[config.mk]
export PLATFORM = ihp-sg13g2
export DESIGN_NAME = gpio_pio_ctrl
export DESIGN_NICKNAME = d
export VERILOG_FILES = /design/src/rtl/gpio_pio_pkg.sv /design/src/rtl/gpio_debounce.sv /design/src/rtl/gpio_pio_ctrl.sv
export SDC_FILE = /design/constraint.sdc
export NUM_CORES = 1
export LEC_CHECK = 0
export BUFFER_PORTS_ARGS = -buffer_cell sg13g2_buf_4
export CAP_MARGIN = 20
export CORE_MARGIN = 22
export CORE_UTILIZATION = 25
export CTS_CLUSTER_SIZE = 7
export DETAILED_ROUTE_END_ITERATION = 16
export PLACE_DENSITY = 0.4
export RECOVER_POWER = 100
export REMOVE_ABC_BUFFERS = 1
export SYNTH_ARGS = -nofsm -noshare
export SYNTH_HDL_FRONTEND = slang
export SYNTH_SLANG_ARGS = --single-unit
[constraint.sdc]
create_clock -name clk_clk -period 1.25 [get_ports clk_clk]
set_input_delay 0.1875 -clock clk_clk [delete_from_list [all_inputs] [get_ports clk_clk]]
set_output_delay 0.1875 -clock clk_clk [all_outputs]
set_load 0.01 [all_outputs]
[src/rtl/gpio_pio_pkg.sv]
// Shared constants for the GPIO PIO block: bus widths and the register word map.
// Latency: n/a (constants only).
// Backpressure: n/a.
package gpio_pio_pkg;

    localparam int DATA_W = 32;
    localparam int ADDR_W = 3;

    localparam logic [ADDR_W-1:0] ADDR_DATA_IN  = 3'd0;
    localparam logic [ADDR_W-1:0] ADDR_DATA_OUT = 3'd1;
    localparam logic [ADDR_W-1:0] ADDR_IRQ_MASK = 3'd2;
    localparam logic [ADDR_W-1:0] ADDR_EDGE_CAP = 3'd3;
    localparam logic [ADDR_W-1:0] ADDR_OUT_SET  = 3'd4;
    localparam logic [ADDR_W-1:0] ADDR_OUT_CLR  = 3'd5;
    localparam logic [ADDR_W-1:0] ADDR_RISE_EN  = 3'd6;
    localparam logic [ADDR_W-1:0] ADDR_FALL_EN  = 3'd7;

endpackage

[src/rtl/gpio_debounce.sv]
// One switch channel: 2-flop synchroniser, then a stability filter when GPIO_DEBOUNCE_EN is defined.
// Latency: 2 clocks (filter off) or 2 + DB_CYCLES clocks (filter on) from pin to db.
// Backpressure: none; free-running per clock.
module gpio_debounce #(
    parameter int DB_CYCLES = 50000
) (
    input  logic clk,
    input  logic rst_n,
    input  logic pin,
    output logic db
);

    logic sync1;
    logic sync2;

    always_ff @(posedge clk or negedge rst_n) begin
        if (!rst_n) begin
            sync1 <= 1'b0;
            sync2 <= 1'b0;
        end else begin
            sync1 <= pin;
            sync2 <= sync1;
        end
    end

`ifdef GPIO_DEBOUNCE_EN
    localparam int CNT_W = $clog2(DB_CYCLES + 1);
    localparam logic [CNT_W-1:0] CNT_LAST = CNT_W'(DB_CYCLES - 1);

    logic [CNT_W-1:0] cnt;
    logic             db_q;

    // cnt holds the number of consecutive clocks sync2 has already disagreed with db_q;
    // the disagreeing clock that would make it DB_CYCLES commits the new level instead.
    always_ff @(posedge clk or negedge rst_n) begin
        if (!rst_n) begin
            cnt  <= '0;
            db_q <= 1'b0;
        end else if (sync2 == db_q) begin
            cnt <= '0;
        end else if (cnt >= CNT_LAST) begin
            db_q <= sync2;
            cnt  <= '0;
        end else begin
            cnt <= cnt + 1'b1;
        end
    end

    assign db = db_q;
`else
    assign db = sync2;
`endif

endmodule

[src/rtl/gpio_pio_ctrl.sv]
// Memory-mapped GPIO: debounced switch inputs with edge capture/irq, LED outputs with set/clear.
// Latency: readdata 1 clock after read; led_export 1 clock after write; irq 1 clock after EDGE_CAP/IRQ_MASK.
// Backpressure: none; a write in the same cycle as a read wins and the read is dropped. GPIO_DEBOUNCE_EN enables filtering.
module gpio_pio_ctrl
    import gpio_pio_pkg::*;
#(
    parameter int               IN_W      = 8,
    parameter int               OUT_W     = 8,
    parameter logic [OUT_W-1:0] OUT_RESET = '0,
    parameter int               DB_CYCLES = 50000
) (
    input  logic              clk_clk,
    input  logic              reset_reset_n,
    input  logic [ADDR_W-1:0] address,
    input  logic              read,
    input  logic              write,
    input  logic [DATA_W-1:0] writedata,
    output logic [DATA_W-1:0] readdata,
    output logic              irq,
    input  logic [IN_W-1:0]   switch_export,
    output logic [OUT_W-1:0]  led_export
);

    logic [IN_W-1:0]   db;
    logic [IN_W-1:0]   db_prev;
    logic [IN_W-1:0]   irq_mask;
    logic [IN_W-1:0]   edge_cap;
    logic [IN_W-1:0]   edge_cap_nxt;
    logic [IN_W-1:0]   edge_set;
    logic [IN_W-1:0]   edge_clr;
    logic [IN_W-1:0]   rise_en;
    logic [IN_W-1:0]   fall_en;
    logic [IN_W-1:0]   wd_in;
    logic [OUT_W-1:0]  wd_out;
    logic [DATA_W-1:0] rd_mux;
    logic              unused_wdat;

    for (genvar i = 0; i < IN_W; i++) begin : g_ch
        gpio_debounce #(
            .DB_CYCLES(DB_CYCLES)
        ) u_db (
            .clk   (clk_clk),
            .rst_n (reset_reset_n),
            .pin   (switch_export[i]),
            .db    (db[i])
        );
    end

    assign wd_in       = writedata[IN_W-1:0];
    assign wd_out      = writedata[OUT_W-1:0];
    assign unused_wdat = ^writedata;

    // db_prev resets to 0, so inputs already high at release register as a rising edge.
    assign edge_set = (db & ~db_prev & rise_en) | (~db & db_prev & fall_en);
    assign edge_clr = (write && address == ADDR_EDGE_CAP) ? wd_in : '0;
    assign edge_cap_nxt = (edge_cap & ~edge_clr) | edge_set;

    always_comb begin
        rd_mux = '0;
        case (address)
            ADDR_DATA_IN:  rd_mux[IN_W-1:0]  = db;
            ADDR_DATA_OUT: rd_mux[OUT_W-1:0] = led_export;
            ADDR_IRQ_MASK: rd_mux[IN_W-1:0]  = irq_mask;
            ADDR_EDGE_CAP: rd_mux[IN_W-1:0]  = edge_cap;
            ADDR_RISE_EN:  rd_mux[IN_W-1:0]  = rise_en;
            ADDR_FALL_EN:  rd_mux[IN_W-1:0]  = fall_en;
            default:       rd_mux = '0;
        endcase
    end

    always_ff @(posedge clk_clk or negedge reset_reset_n) begin
        if (!reset_reset_n) begin
            led_export <= OUT_RESET;
            irq_mask   <= '0;
            edge_cap   <= '0;
            rise_en    <= '0;
            fall_en    <= '0;
            db_prev    <= '0;
            readdata   <= '0;
            irq        <= 1'b0;
        end else begin
            db_prev  <= db;
            edge_cap <= edge_cap_nxt;
            irq      <= |(edge_cap & irq_mask);
            if (write) begin
                case (address)
                    ADDR_DATA_OUT: led_export <= wd_out;
                    ADDR_IRQ_MASK: irq_mask   <= wd_in;
                    ADDR_OUT_SET:  led_export <= led_export | wd_out;
                    ADDR_OUT_CLR:  led_export <= led_export & ~wd_out;
                    ADDR_RISE_EN:  rise_en    <= wd_in;
                    ADDR_FALL_EN:  fall_en    <= wd_in;
                    default: ;
                endcase
            end else if (read) begin
                readdata <= rd_mux;
            end
        end
    end

endmodule

==> results of run 1 <==
## worst register-to-register path: cells and delay by family (launching register included)
family	cells	stage delay (ns)
compound gates	1	0.09
flops	1	0.19
simple gates	1	0.12
mux	2	0.26
## cell type report
| type | count | area [um^2] | area share, % |
|---|---|---|---|
| repair buffers | 86 | 936 | 12.5 |
| multi-input cells | 167 | 1930 | 25.8 |
| flip-flops and latches | 73 | 3580 | 47.8 |
| tie cells | 24 | 174 | 2.33 |
| clock inverters | 7 | 38.1 | 0.510 |
| inverters | 14 | 76.2 | 1.02 |
| clock buffers | 17 | 749 | 10.0 |
## sequential cells by signal (all words and copies together), names as in the netlist
signal / cells
g_ch.u_db.db: 8
g_ch.u_db.sync1: 8
rise_en: 8
led_export: 8
fall_en: 8
readdata: 8
irq: 1
db_prev: 8
irq_mask: 8
edge_cap: 8
## power by group through the flow
stage	combinational [mW]	sequential (mW)	clock, mW
finish	0.616	3.69	2.73
detailed placement	0.659	3.73	0
CTS	0.678	3.71	2.78
global placement	0.661	3.73	0
floorplan	0.313	3.69	0
global route	0.694	3.73	2.88
## stage by stage
step / hold slack (ns) / cell area [um^2] / utilization (%)
after global placement: 0.185 / 6670 / 28.5
after CTS: 0.0741 / 7590 / 32.5
after global routing: 0.0559 / 7480 / 32.0
final: 0.0935 / 7480 / 32.0
after detailed placement: 0.184 / 6670 / 28.5
after floorplan: 0.184 / 5770 / -
## path summary, 6_finish.rpt
kind | slack [ns] | end
max reg2reg | 0.46 | readdata[1]
max in group asynchronous | 0.46 | led_export[5]
max | 0.33 | led_export[6]
min in group asynchronous | 0.23 | db_prev[6]
min reg2reg | 0.19 | g_ch[6].u_db.db
min | 0.09 | rise_en[7]
## repair_timing
item                                    CTS  global route
endpoints found under the hold margin     8             0
hold buffers                              8             0
endpoints found under the setup margin    0             0
## per-layer routing
metal / track usage [%] / routed length, um / vias to the layer above
Metal4: 0 / 12 / 0
Metal3: 7.91 / 6100 / 8
Metal1: - / - / 1236
Metal2: 10.7 / 6820 / 1047
Metal5: 0 / 0 / -
## cells in the mapped netlist, drive strengths merged, types with 3 or more instances
master	n
dfrbpq	73
o21ai	36
buf	35
mux2	30
nand3b	19
inv	14
nand3	14
nand2	13
a22oi	12
nor2b	11
and2	8
nand2b	6
a221oi	5
a21oi	4
nand4	4
nor2	3
## cell families (layout without fill, tap and decap cells)
family                 count (synthesis)  count (layout)
AND/OR/NAND/NOR                       78              78
flip-flops                            73              73
AO/OA/AOI/OAI                         57              57
buffers and inverters                 49             124
multiplexers                          31              31
other                                  1              24
XOR/XNOR                               1               1
==> results_dict.tcl, run 1 <==
set metrics [dict create \
    grt_pass1_wl_um 19200 \
    powerDensity_nw_per_um2 941 \
    overflow 0 \
    path_depth 1 \
    drv_fanout 1 \
    synth_area_um2 6010 \
    die_h_um 199 \
    yosys_warnings 1 \
    fin_cells 388 \
    synth_comb_area_leader "simple AND/OR/NAND/NOR gates" \
    switching_power_mw 1.25 \
    placed_cells 356 \
    status "finished, violations left" \
    start_kind "register" \
    setup_slack_ns 0.331 \
    ir_drop_mv 13.0 \
    crit_chain "dlygate4sd2_1" \
    clk_path_buf_depth 2 \
    crit_type "reg2out" \
    globalplace.congestion 0.501 \
    yosys.area.top_type "dfrbpq_1" \
    intPower_mw 5.79 \
    critical_path_required_ns 1.06 \
    ys_seq_area_share_pct 59.6 \
    start_util_pct 25.7 \
    clk_pin_slew_ns 0.03 \
    postCtsSetupBuffers 0 \
    grt_max_degree 17 \
    antenna_left 0 \
    final_common_cell "dfrbpq_1" \
    cp.arrival_ns 0.73 \
    total_power_mw 7.04 \
    synth_compound_area_share_pct 9.42 \
    port_buffers 39 \
    n_antenna_cell 0 \
    sw_frac_of_total_pct 17.7 \
    firstDrtPassIters 4 \
    drc 0 \
    tritoncts "done" \
    reg2reg_from "edge_cap[1]" \
    hp-class "in2reg" \
    syn_inst 290 \
    muxShareOfSynthArea_pct 9.70 \
    area_delta_synth_final_pct 24.5 \
    floorplan.die_area_um2 39600 \
    wire_per_inst_um 33.3 \
    cts_num_sinks 73 \
    die_w_um 199 \
    critPathTopFamily "buffers and inverters" \
    num_vias 2291 \
    root_buffer "buf_8" \
    setup_tns_ns 0 \
    finalHoldViolCount 0 \
    share_seq_of_total_power_pct 52.5 \
    crit_fanout 3 \
    finClkSkew_ns 0.00571 \
    synth-simple-area-share_pct 13.1 \
    ctsResizeCount 0 \
    crit_start "led_export[6]" \
    via_per_inst 5.90 \
    wirelength_um 12900 \
    synthTopCellsByArea "dfrbpq_1 (60%), mux2_1 (9.1%), o21ai_1 (5.4%)" \
    critPathMaxStageDelay_ns 0.24 \
    fillCellCount 1542 \
    insertion_delay_ns 0.30 \
    fin_crit_sh_pct 73.5 \
    synthDistinctLibCells 25 \
    synth.ff_latch_count 73 \
    layout-drive-gt1-share_pct 9.28 \
    rows 40 \
    grt_usage_pct 4.58 \
    antenna_found_initial 0 \
    dp_slack_ns 0.164 \
    hpwl_um 10000 \
    max_freq_mhz 1090 \
    hold_depth 2 \
    clock_power_share_pct 38.8 \
    syn_area_per_cell_um2 20.7 \
    violations "fanout limit" \
    grt_setup_unrepaired "false" \
    grt_pass1_vias 2525 \
    fin_nets 430 \
    relSlewSlack_pct 84.7 \
    core_area_um2 23400 \
    tightest_slew_ns 0.384 \
    final_cell_mix "dfrbpq_1 (73), buf_1 (44), o21ai_1 (36)" \
    synth_xor_xnor_area_share_pct 0.242 \
    drv_cap 0 \
    p_comb_share_pct 8.7 \
    yosysTopAreaCellShare_pct 59.6 \
    finalSetupViolCount 0 \
    finalMaxSlewViolations 0 \
    drt_iter0_drc 80 \
    htreeDepth 4 \
    fin_crit_ns 0.919 \
    reg2reg_depth 4 \
    taps 0 \
    min_from "writedata[7]" \
    end_kind "output port" \
    ios 88 \
    cp_num_buf_inv 1 \
    cp_slowest_cell "dlygate4sd2_1" \
    cts_buffers 17 \
    synth_ff_type "dfrbpq_1" \
    p_leak_nw 1040 \
]
Power figures use the tool's default switching activity.
==> inputs of run 2 (changes only) <==
Settings changed: ABC_AREA from default to 1.
Clock period 1.25 ns to 0.96 ns, I/O delays scaled along.
==> results_dict.tcl, run 2 <==
set metrics [dict create \
    drc 0 \
    finalHoldViolCount 0 \
    yosysTopAreaCellShare_pct 58.9 \
    taps 0 \
    grt_usage_pct 5.07 \
    antenna_left 0 \
    critPathMaxStageDelay_ns 0.21 \
    start_kind "register" \
    max_freq_mhz 1200 \
    fin_crit_sh_pct 87.0 \
    syn_area_per_cell_um2 16.1 \
    holdBufCountCts 11 \
    port_buffers 39 \
    hpwl_um 11100 \
    drt_iter0_drc 105 \
    area_delta_synth_final_pct 28.9 \
    rrSetupSlack_ns 0.28 \
    cts_num_sinks 73 \
    fillCellCount 1587 \
    htreeDepth 4 \
    num_vias 2762 \
    yosys.area.top_type "dfrbpq_1" \
    violations "fanout limit" \
    yosysMostFrequentCell "nand2_1" \
    clk_path_buf_depth 2 \
    fin_nets 530 \
    crit_chain "dlygate4sd1_1" \
    crit_fanout 3 \
    r2r-end "irq" \
    cp-endpoint "led_export[4]" \
    overflow 0 \
    critPathTopFamily "flip-flops" \
    layout-drive-gt1-share_pct 9.84 \
    wirelength_um 14300 \
    dp_slack_ns 0.0213 \
    critical_path_required_ns 0.82 \
    final_cell_mix "nand2_1 (93), dfrbpq_1 (73), o21ai_1 (48)" \
    die_h_um 200 \
    drv_fanout 1 \
    design_area_um2 7830 \
    antenna_found_initial 0 \
    grt_pass1_vias 2998 \
    globalplace.congestion 0.517 \
    finClkSkew_ns 0.00747 \
    yosys_warnings 1 \
    root_buffer "buf_8" \
    setup_slack_ns 0.125 \
    cts_buffers 17 \
    share_seq_of_total_power_pct 51.9 \
    sw_frac_of_total_pct 18.1 \
    n_antenna_cell 0 \
    ys_seq_area_share_pct 58.9 \
    dpl_cell_area_um2 7050 \
    synth_commonest_cells "nand2_1 (90), dfrbpq_1 (73), o21ai_1 (48)" \
    fin_crit_ns 0.835 \
    finalSetupViolCount 0 \
    wire_per_inst_um 29.3 \
    powerDensity_nw_per_um2 1140 \
    cp_num_buf_inv 1 \
    drv_cap 0 \
    clk_pin_slew_ns 0.03 \
    postCtsSetupBuffers 0 \
    ctsResizeCount 0 \
    crit_type "reg2out" \
    switching_power_mw 1.62 \
    synth_ff_type "dfrbpq_1" \
    ios 88 \
    reg2reg_depth 4 \
    grt_pass1_wl_um 21600 \
    tightest_slew_ns 0.256 \
    synth_area_um2 6070 \
    clock_power_share_pct 39.9 \
    end_kind "output port" \
    synth.ff_latch_count 73 \
    cp.arrival_ns 0.69 \
    syn_inst 377 \
    floorplan.die_area_um2 39900 \
    reg2reg_from "edge_cap[2]" \
    hp-class "in2reg" \
    ir_drop_mv 17.3 \
    status "finished, violations left" \
    p_comb_share_pct 8.2 \
    synthDistinctLibCells 21 \
    rows 41 \
    relSlewSlack_pct 89.8 \
    synthTopCellsByArea "dfrbpq_1 (59%), nand2_1 (11%), o21ai_1 (7.2%)" \
    p_leak_nw 1060 \
    path_depth 1 \
    start_util_pct 25.2 \
    grt_max_degree 17 \
    insertion_delay_ns 0.30 \
    firstDrtPassIters 4 \
    crit_start "led_export[4]" \
    grt_setup_unrepaired "false" \
    tritoncts "done" \
    via_per_inst 5.66 \
    finalMaxSlewViolations 0 \
    core_area_um2 24100 \
    intPower_mw 7.31 \
    cp_slowest_cell "dfrbpq_1" \
    final_common_cell "nand2_1" \
    die_w_um 200 \
]
run 2: worst min-delay path by stage:
stage                            start                 end  slack, ns  depth (start not counted)
floorplan             switch_export[0]  g_ch[0].u_db.sync1       0.18                          0
global placement    g_ch[0].u_db.sync1     g_ch[0].u_db.db       0.18                          0
detailed placement  g_ch[1].u_db.sync1     g_ch[1].u_db.db       0.18                          0
CTS                       writedata[2]       led_export[2]     0.0005                          3
global route              writedata[2]       led_export[2]       0.02                          3
finish                    writedata[6]       led_export[6]       0.02                          3
run 2: tightest hold or removal path: cells and delay by family:
family,cells,cell delay (ns)
buffers and inverters,1,0.06
and+or+nand+nor,2,0.08
run 2: power by group through the flow:
stage	sequential [mW]	combinational, mW	clock [mW]
after floorplan	4.64	0.326	0
after global placement	4.67	0.786	0
after detailed placement	4.68	0.785	0
after CTS	4.65	0.817	3.64
after global routing	4.66	0.837	3.75
final	4.63	0.735	3.56
run 2: metal layers:
metal,GRT usage [%],vias up,wire length (um)
Metal5,0,-,0
Metal4,0,0,117
Metal3,8.88,21,6930
Metal2,11.7,1270,7260
Metal1,-,1471,-
run 2: logic make-up (layout without fill, tap and decap cells):
group / after synthesis / after routing / synth area share (%)
buffers and inverters: 60 / 148 / 7.35
AND/OR/NAND/NOR: 174 / 174 / 23.0
other: 1 / 24 / 0.120
AO/OA/AOI/OAI: 69 / 69 / 10.6
flip-flops: 73 / 73 / 58.9
run 2: final cells by class:
type	instances	area, um^2	area share [%]
Clock inverter	7	38.1	0.487
Clock buffer	17	749	9.57
Inverter	27	149	1.90
Timing Repair Buffer	97	1110	14.2
Tie cell	24	174	2.23
Multi-Input combinational cell	243	2030	25.9
Sequential cell	73	3580	45.7
run 2: through the flow:
step / util (%) / instances / hold slack (ns) / TNS [ns] / total power, mW
floorplan: - / 367 / 0.176 / -0.211 / 4.97
global placement: 29.2 / 453 / 0.185 / 0 / 5.46
detailed placement: 29.2 / 453 / 0.184 / 0 / 5.46
CTS: 33.3 / 488 / 0.000482 / 0 / 9.11
global route: 32.5 / 488 / 0.0183 / 0 / 9.25
finish: 32.5 / 488 / 0.0207 / 0 / 8.93
==> inputs of run 3 (changes only) <==
Settings changed: CELL_PAD_IN_SITES_DETAIL_PLACEMENT from default to 1, CELL_PAD_IN_SITES_GLOBAL_PLACEMENT from default to 1, PLACE_DENSITY 0.4 to 0.5.
Clock period 0.96 ns to 1.1 ns, I/O delays scaled along.
==> results_dict.tcl, run 3 (synthesized netlist as in run 2, its figures left out) <==
set metrics [dict create \
    floorplan.die_area_um2 39900 \
    fin_nets 530 \
    grt-busiest-layer "Metal2" \
    relSlewSlack_pct 89.7 \
    finalSetupViolCount 0 \
    start_kind "register" \
    grt_pass1_wl_um 22100 \
    grtUsagemetal2_pct 12.6 \
    total_power_mw 7.78 \
    max_freq_mhz 1110 \
    htreeDepth 4 \
    final_cell_mix "nand2_1 (91), dfrbpq_1 (73), buf_1 (51)" \
    cts_buffers 17 \
    rrSetupSlack_ns 0.41 \
    critPathMaxStageDelay_ns 0.24 \
    metal3_wirelength_um 6810 \
    taps 0 \
    port_buffers 39 \
    overflow 0 \
    cp.arrival_ns 0.74 \
    grt_pass1_vias 3031 \
    fin_crit_sh_pct 82.1 \
    grtUsagemetal4_pct 0 \
    metal2Wirelength_um 7670 \
    use_metal3_pct 8.57 \
    insertion_delay_ns 0.30 \
    area_delta_synth_final_pct 27.4 \
    hold_slack_ns 0.0387 \
    fin_crit_ns 0.903 \
    num_vias 2745 \
    hpwl_um 11600 \
    drv_cap 0 \
    wl_metal4_um 97 \
    grt_setup_unrepaired "false" \
    start_util_pct 25.2 \
    cp_num_buf_inv 1 \
    status "finished, violations left" \
    cp_slowest_cell "dlygate4sd2_1" \
    violations "fanout limit" \
    final_common_cell "nand2_1" \
    crit_chain "dlygate4sd2_1" \
    crit_fanout 3 \
    setup_tns_ns 0 \
    core_area_um2 24100 \
    antenna_found_initial 0 \
    drc 0 \
    critPathTopFamily "buffers and inverters" \
    drt_iter0_drc 119 \
    globalplace.congestion 0.511 \
    hp-class "in2reg" \
    layout-drive-gt1-share_pct 9.02 \
    cts_num_sinks 73 \
    firstDrtPassIters 4 \
    grt_usage_pct 5.19 \
    rows 41 \
    via_per_inst 5.63 \
    finClkSkew_ns 0.00276 \
    finalMaxSlewViolations 0 \
    clk_path_buf_depth 2 \
    root_buffer "buf_8" \
    powerDensity_nw_per_um2 1010 \
    ios 88 \
    fin_cells 488 \
    tritoncts "done" \
    critical_path_required_ns 0.94 \
    antenna_left 0 \
    ir_drop_mv 11.8 \
    fillCellCount 1745 \
    postCtsSetupBuffers 0 \
    p_leak_nw 1030 \
    finalHoldViolCount 0 \
    crit_type "reg2out" \
    clk_pin_slew_ns 0.03 \
    n_antenna_cell 0 \
    tightest_slew_ns 0.259 \
    die_h_um 200 \
    placed_cells 456 \
    drv_fanout 1 \
    end_kind "output port" \
    wirelength_um 14600 \
    die_w_um 200 \
    grt_max_degree 17 \
    wire_per_inst_um 29.9 \
]
==> run 3: cell types whose count changed in the layout (fill, tap and decap cells not counted), moves of 2 or more <==
cell and delta:
buf_2 -2, dlygate4sd3_1 -3, nand2_2 +2, dlygate4sd2_1 +11
buf_8 -3, dlygate4sd1_1 -13, buf_1 +10, nand2_1 -2
==> run 3: per-layer routing <==
layer	up-vias	part of all wire, %
Metal5	-	0
Metal4	0	0.67
Metal3	19	47
Metal2	1253	53
Metal1	1473	-
==> run 3: repair_timing <==
action                    in CTS  in global routing
hold buffers                   8                  0
hold endpoints to repair       8                  0
resized for setup              0                  0
==> run 3: final timing paths <==
| path | from | to | cells past startpoint |
|---|---|---|---|
| min reg2reg | g_ch[4].u_db.sync1 | g_ch[4].u_db.db | 0 |
| max in group asynchronous | reset_reset_n | rise_en[2] | 3 |
| max | led_export[7] | led_export[7] | 1 |
| min | writedata[0] | led_export[0] | 3 |
| max reg2reg | irq_mask[0] | irq | 4 |
| min in group asynchronous | reset_reset_n | g_ch[3].u_db.sync1 | 1 |
==> run 3: stage by stage <==
step / worst slack [ns] / util (%) / area (um^2)
6_report: 0.197 / 32.1 / 7730
3_5_place_dp: 0.0417 / 28.8 / 6950
2_1_floorplan: 0.0926 / - / 5940
4_1_cts: 0.272 / 32.7 / 7870
3_3_place_gp: 0.0737 / 28.8 / 6950
5_1_grt: 0.133 / 32.1 / 7730
==> run 3: power breakdown <==
part	internal, mW	switching (mW)
clock	2.19	0.911
combinational	0.268	0.367
sequential	3.91	0.135
total	6.37	1.41
==> run 3: cell type report <==
class | instances | area, um^2 | area share (%)
sequential | 73 | 3580 | 46.2
multi-input combinational | 243 | 2030 | 26.2
timing repair buffer | 97 | 1020 | 13.2
clock buffer | 17 | 749 | 9.69
tie | 24 | 174 | 2.25
inverter | 27 | 149 | 1.92
clock inverter | 7 | 38.1 | 0.493
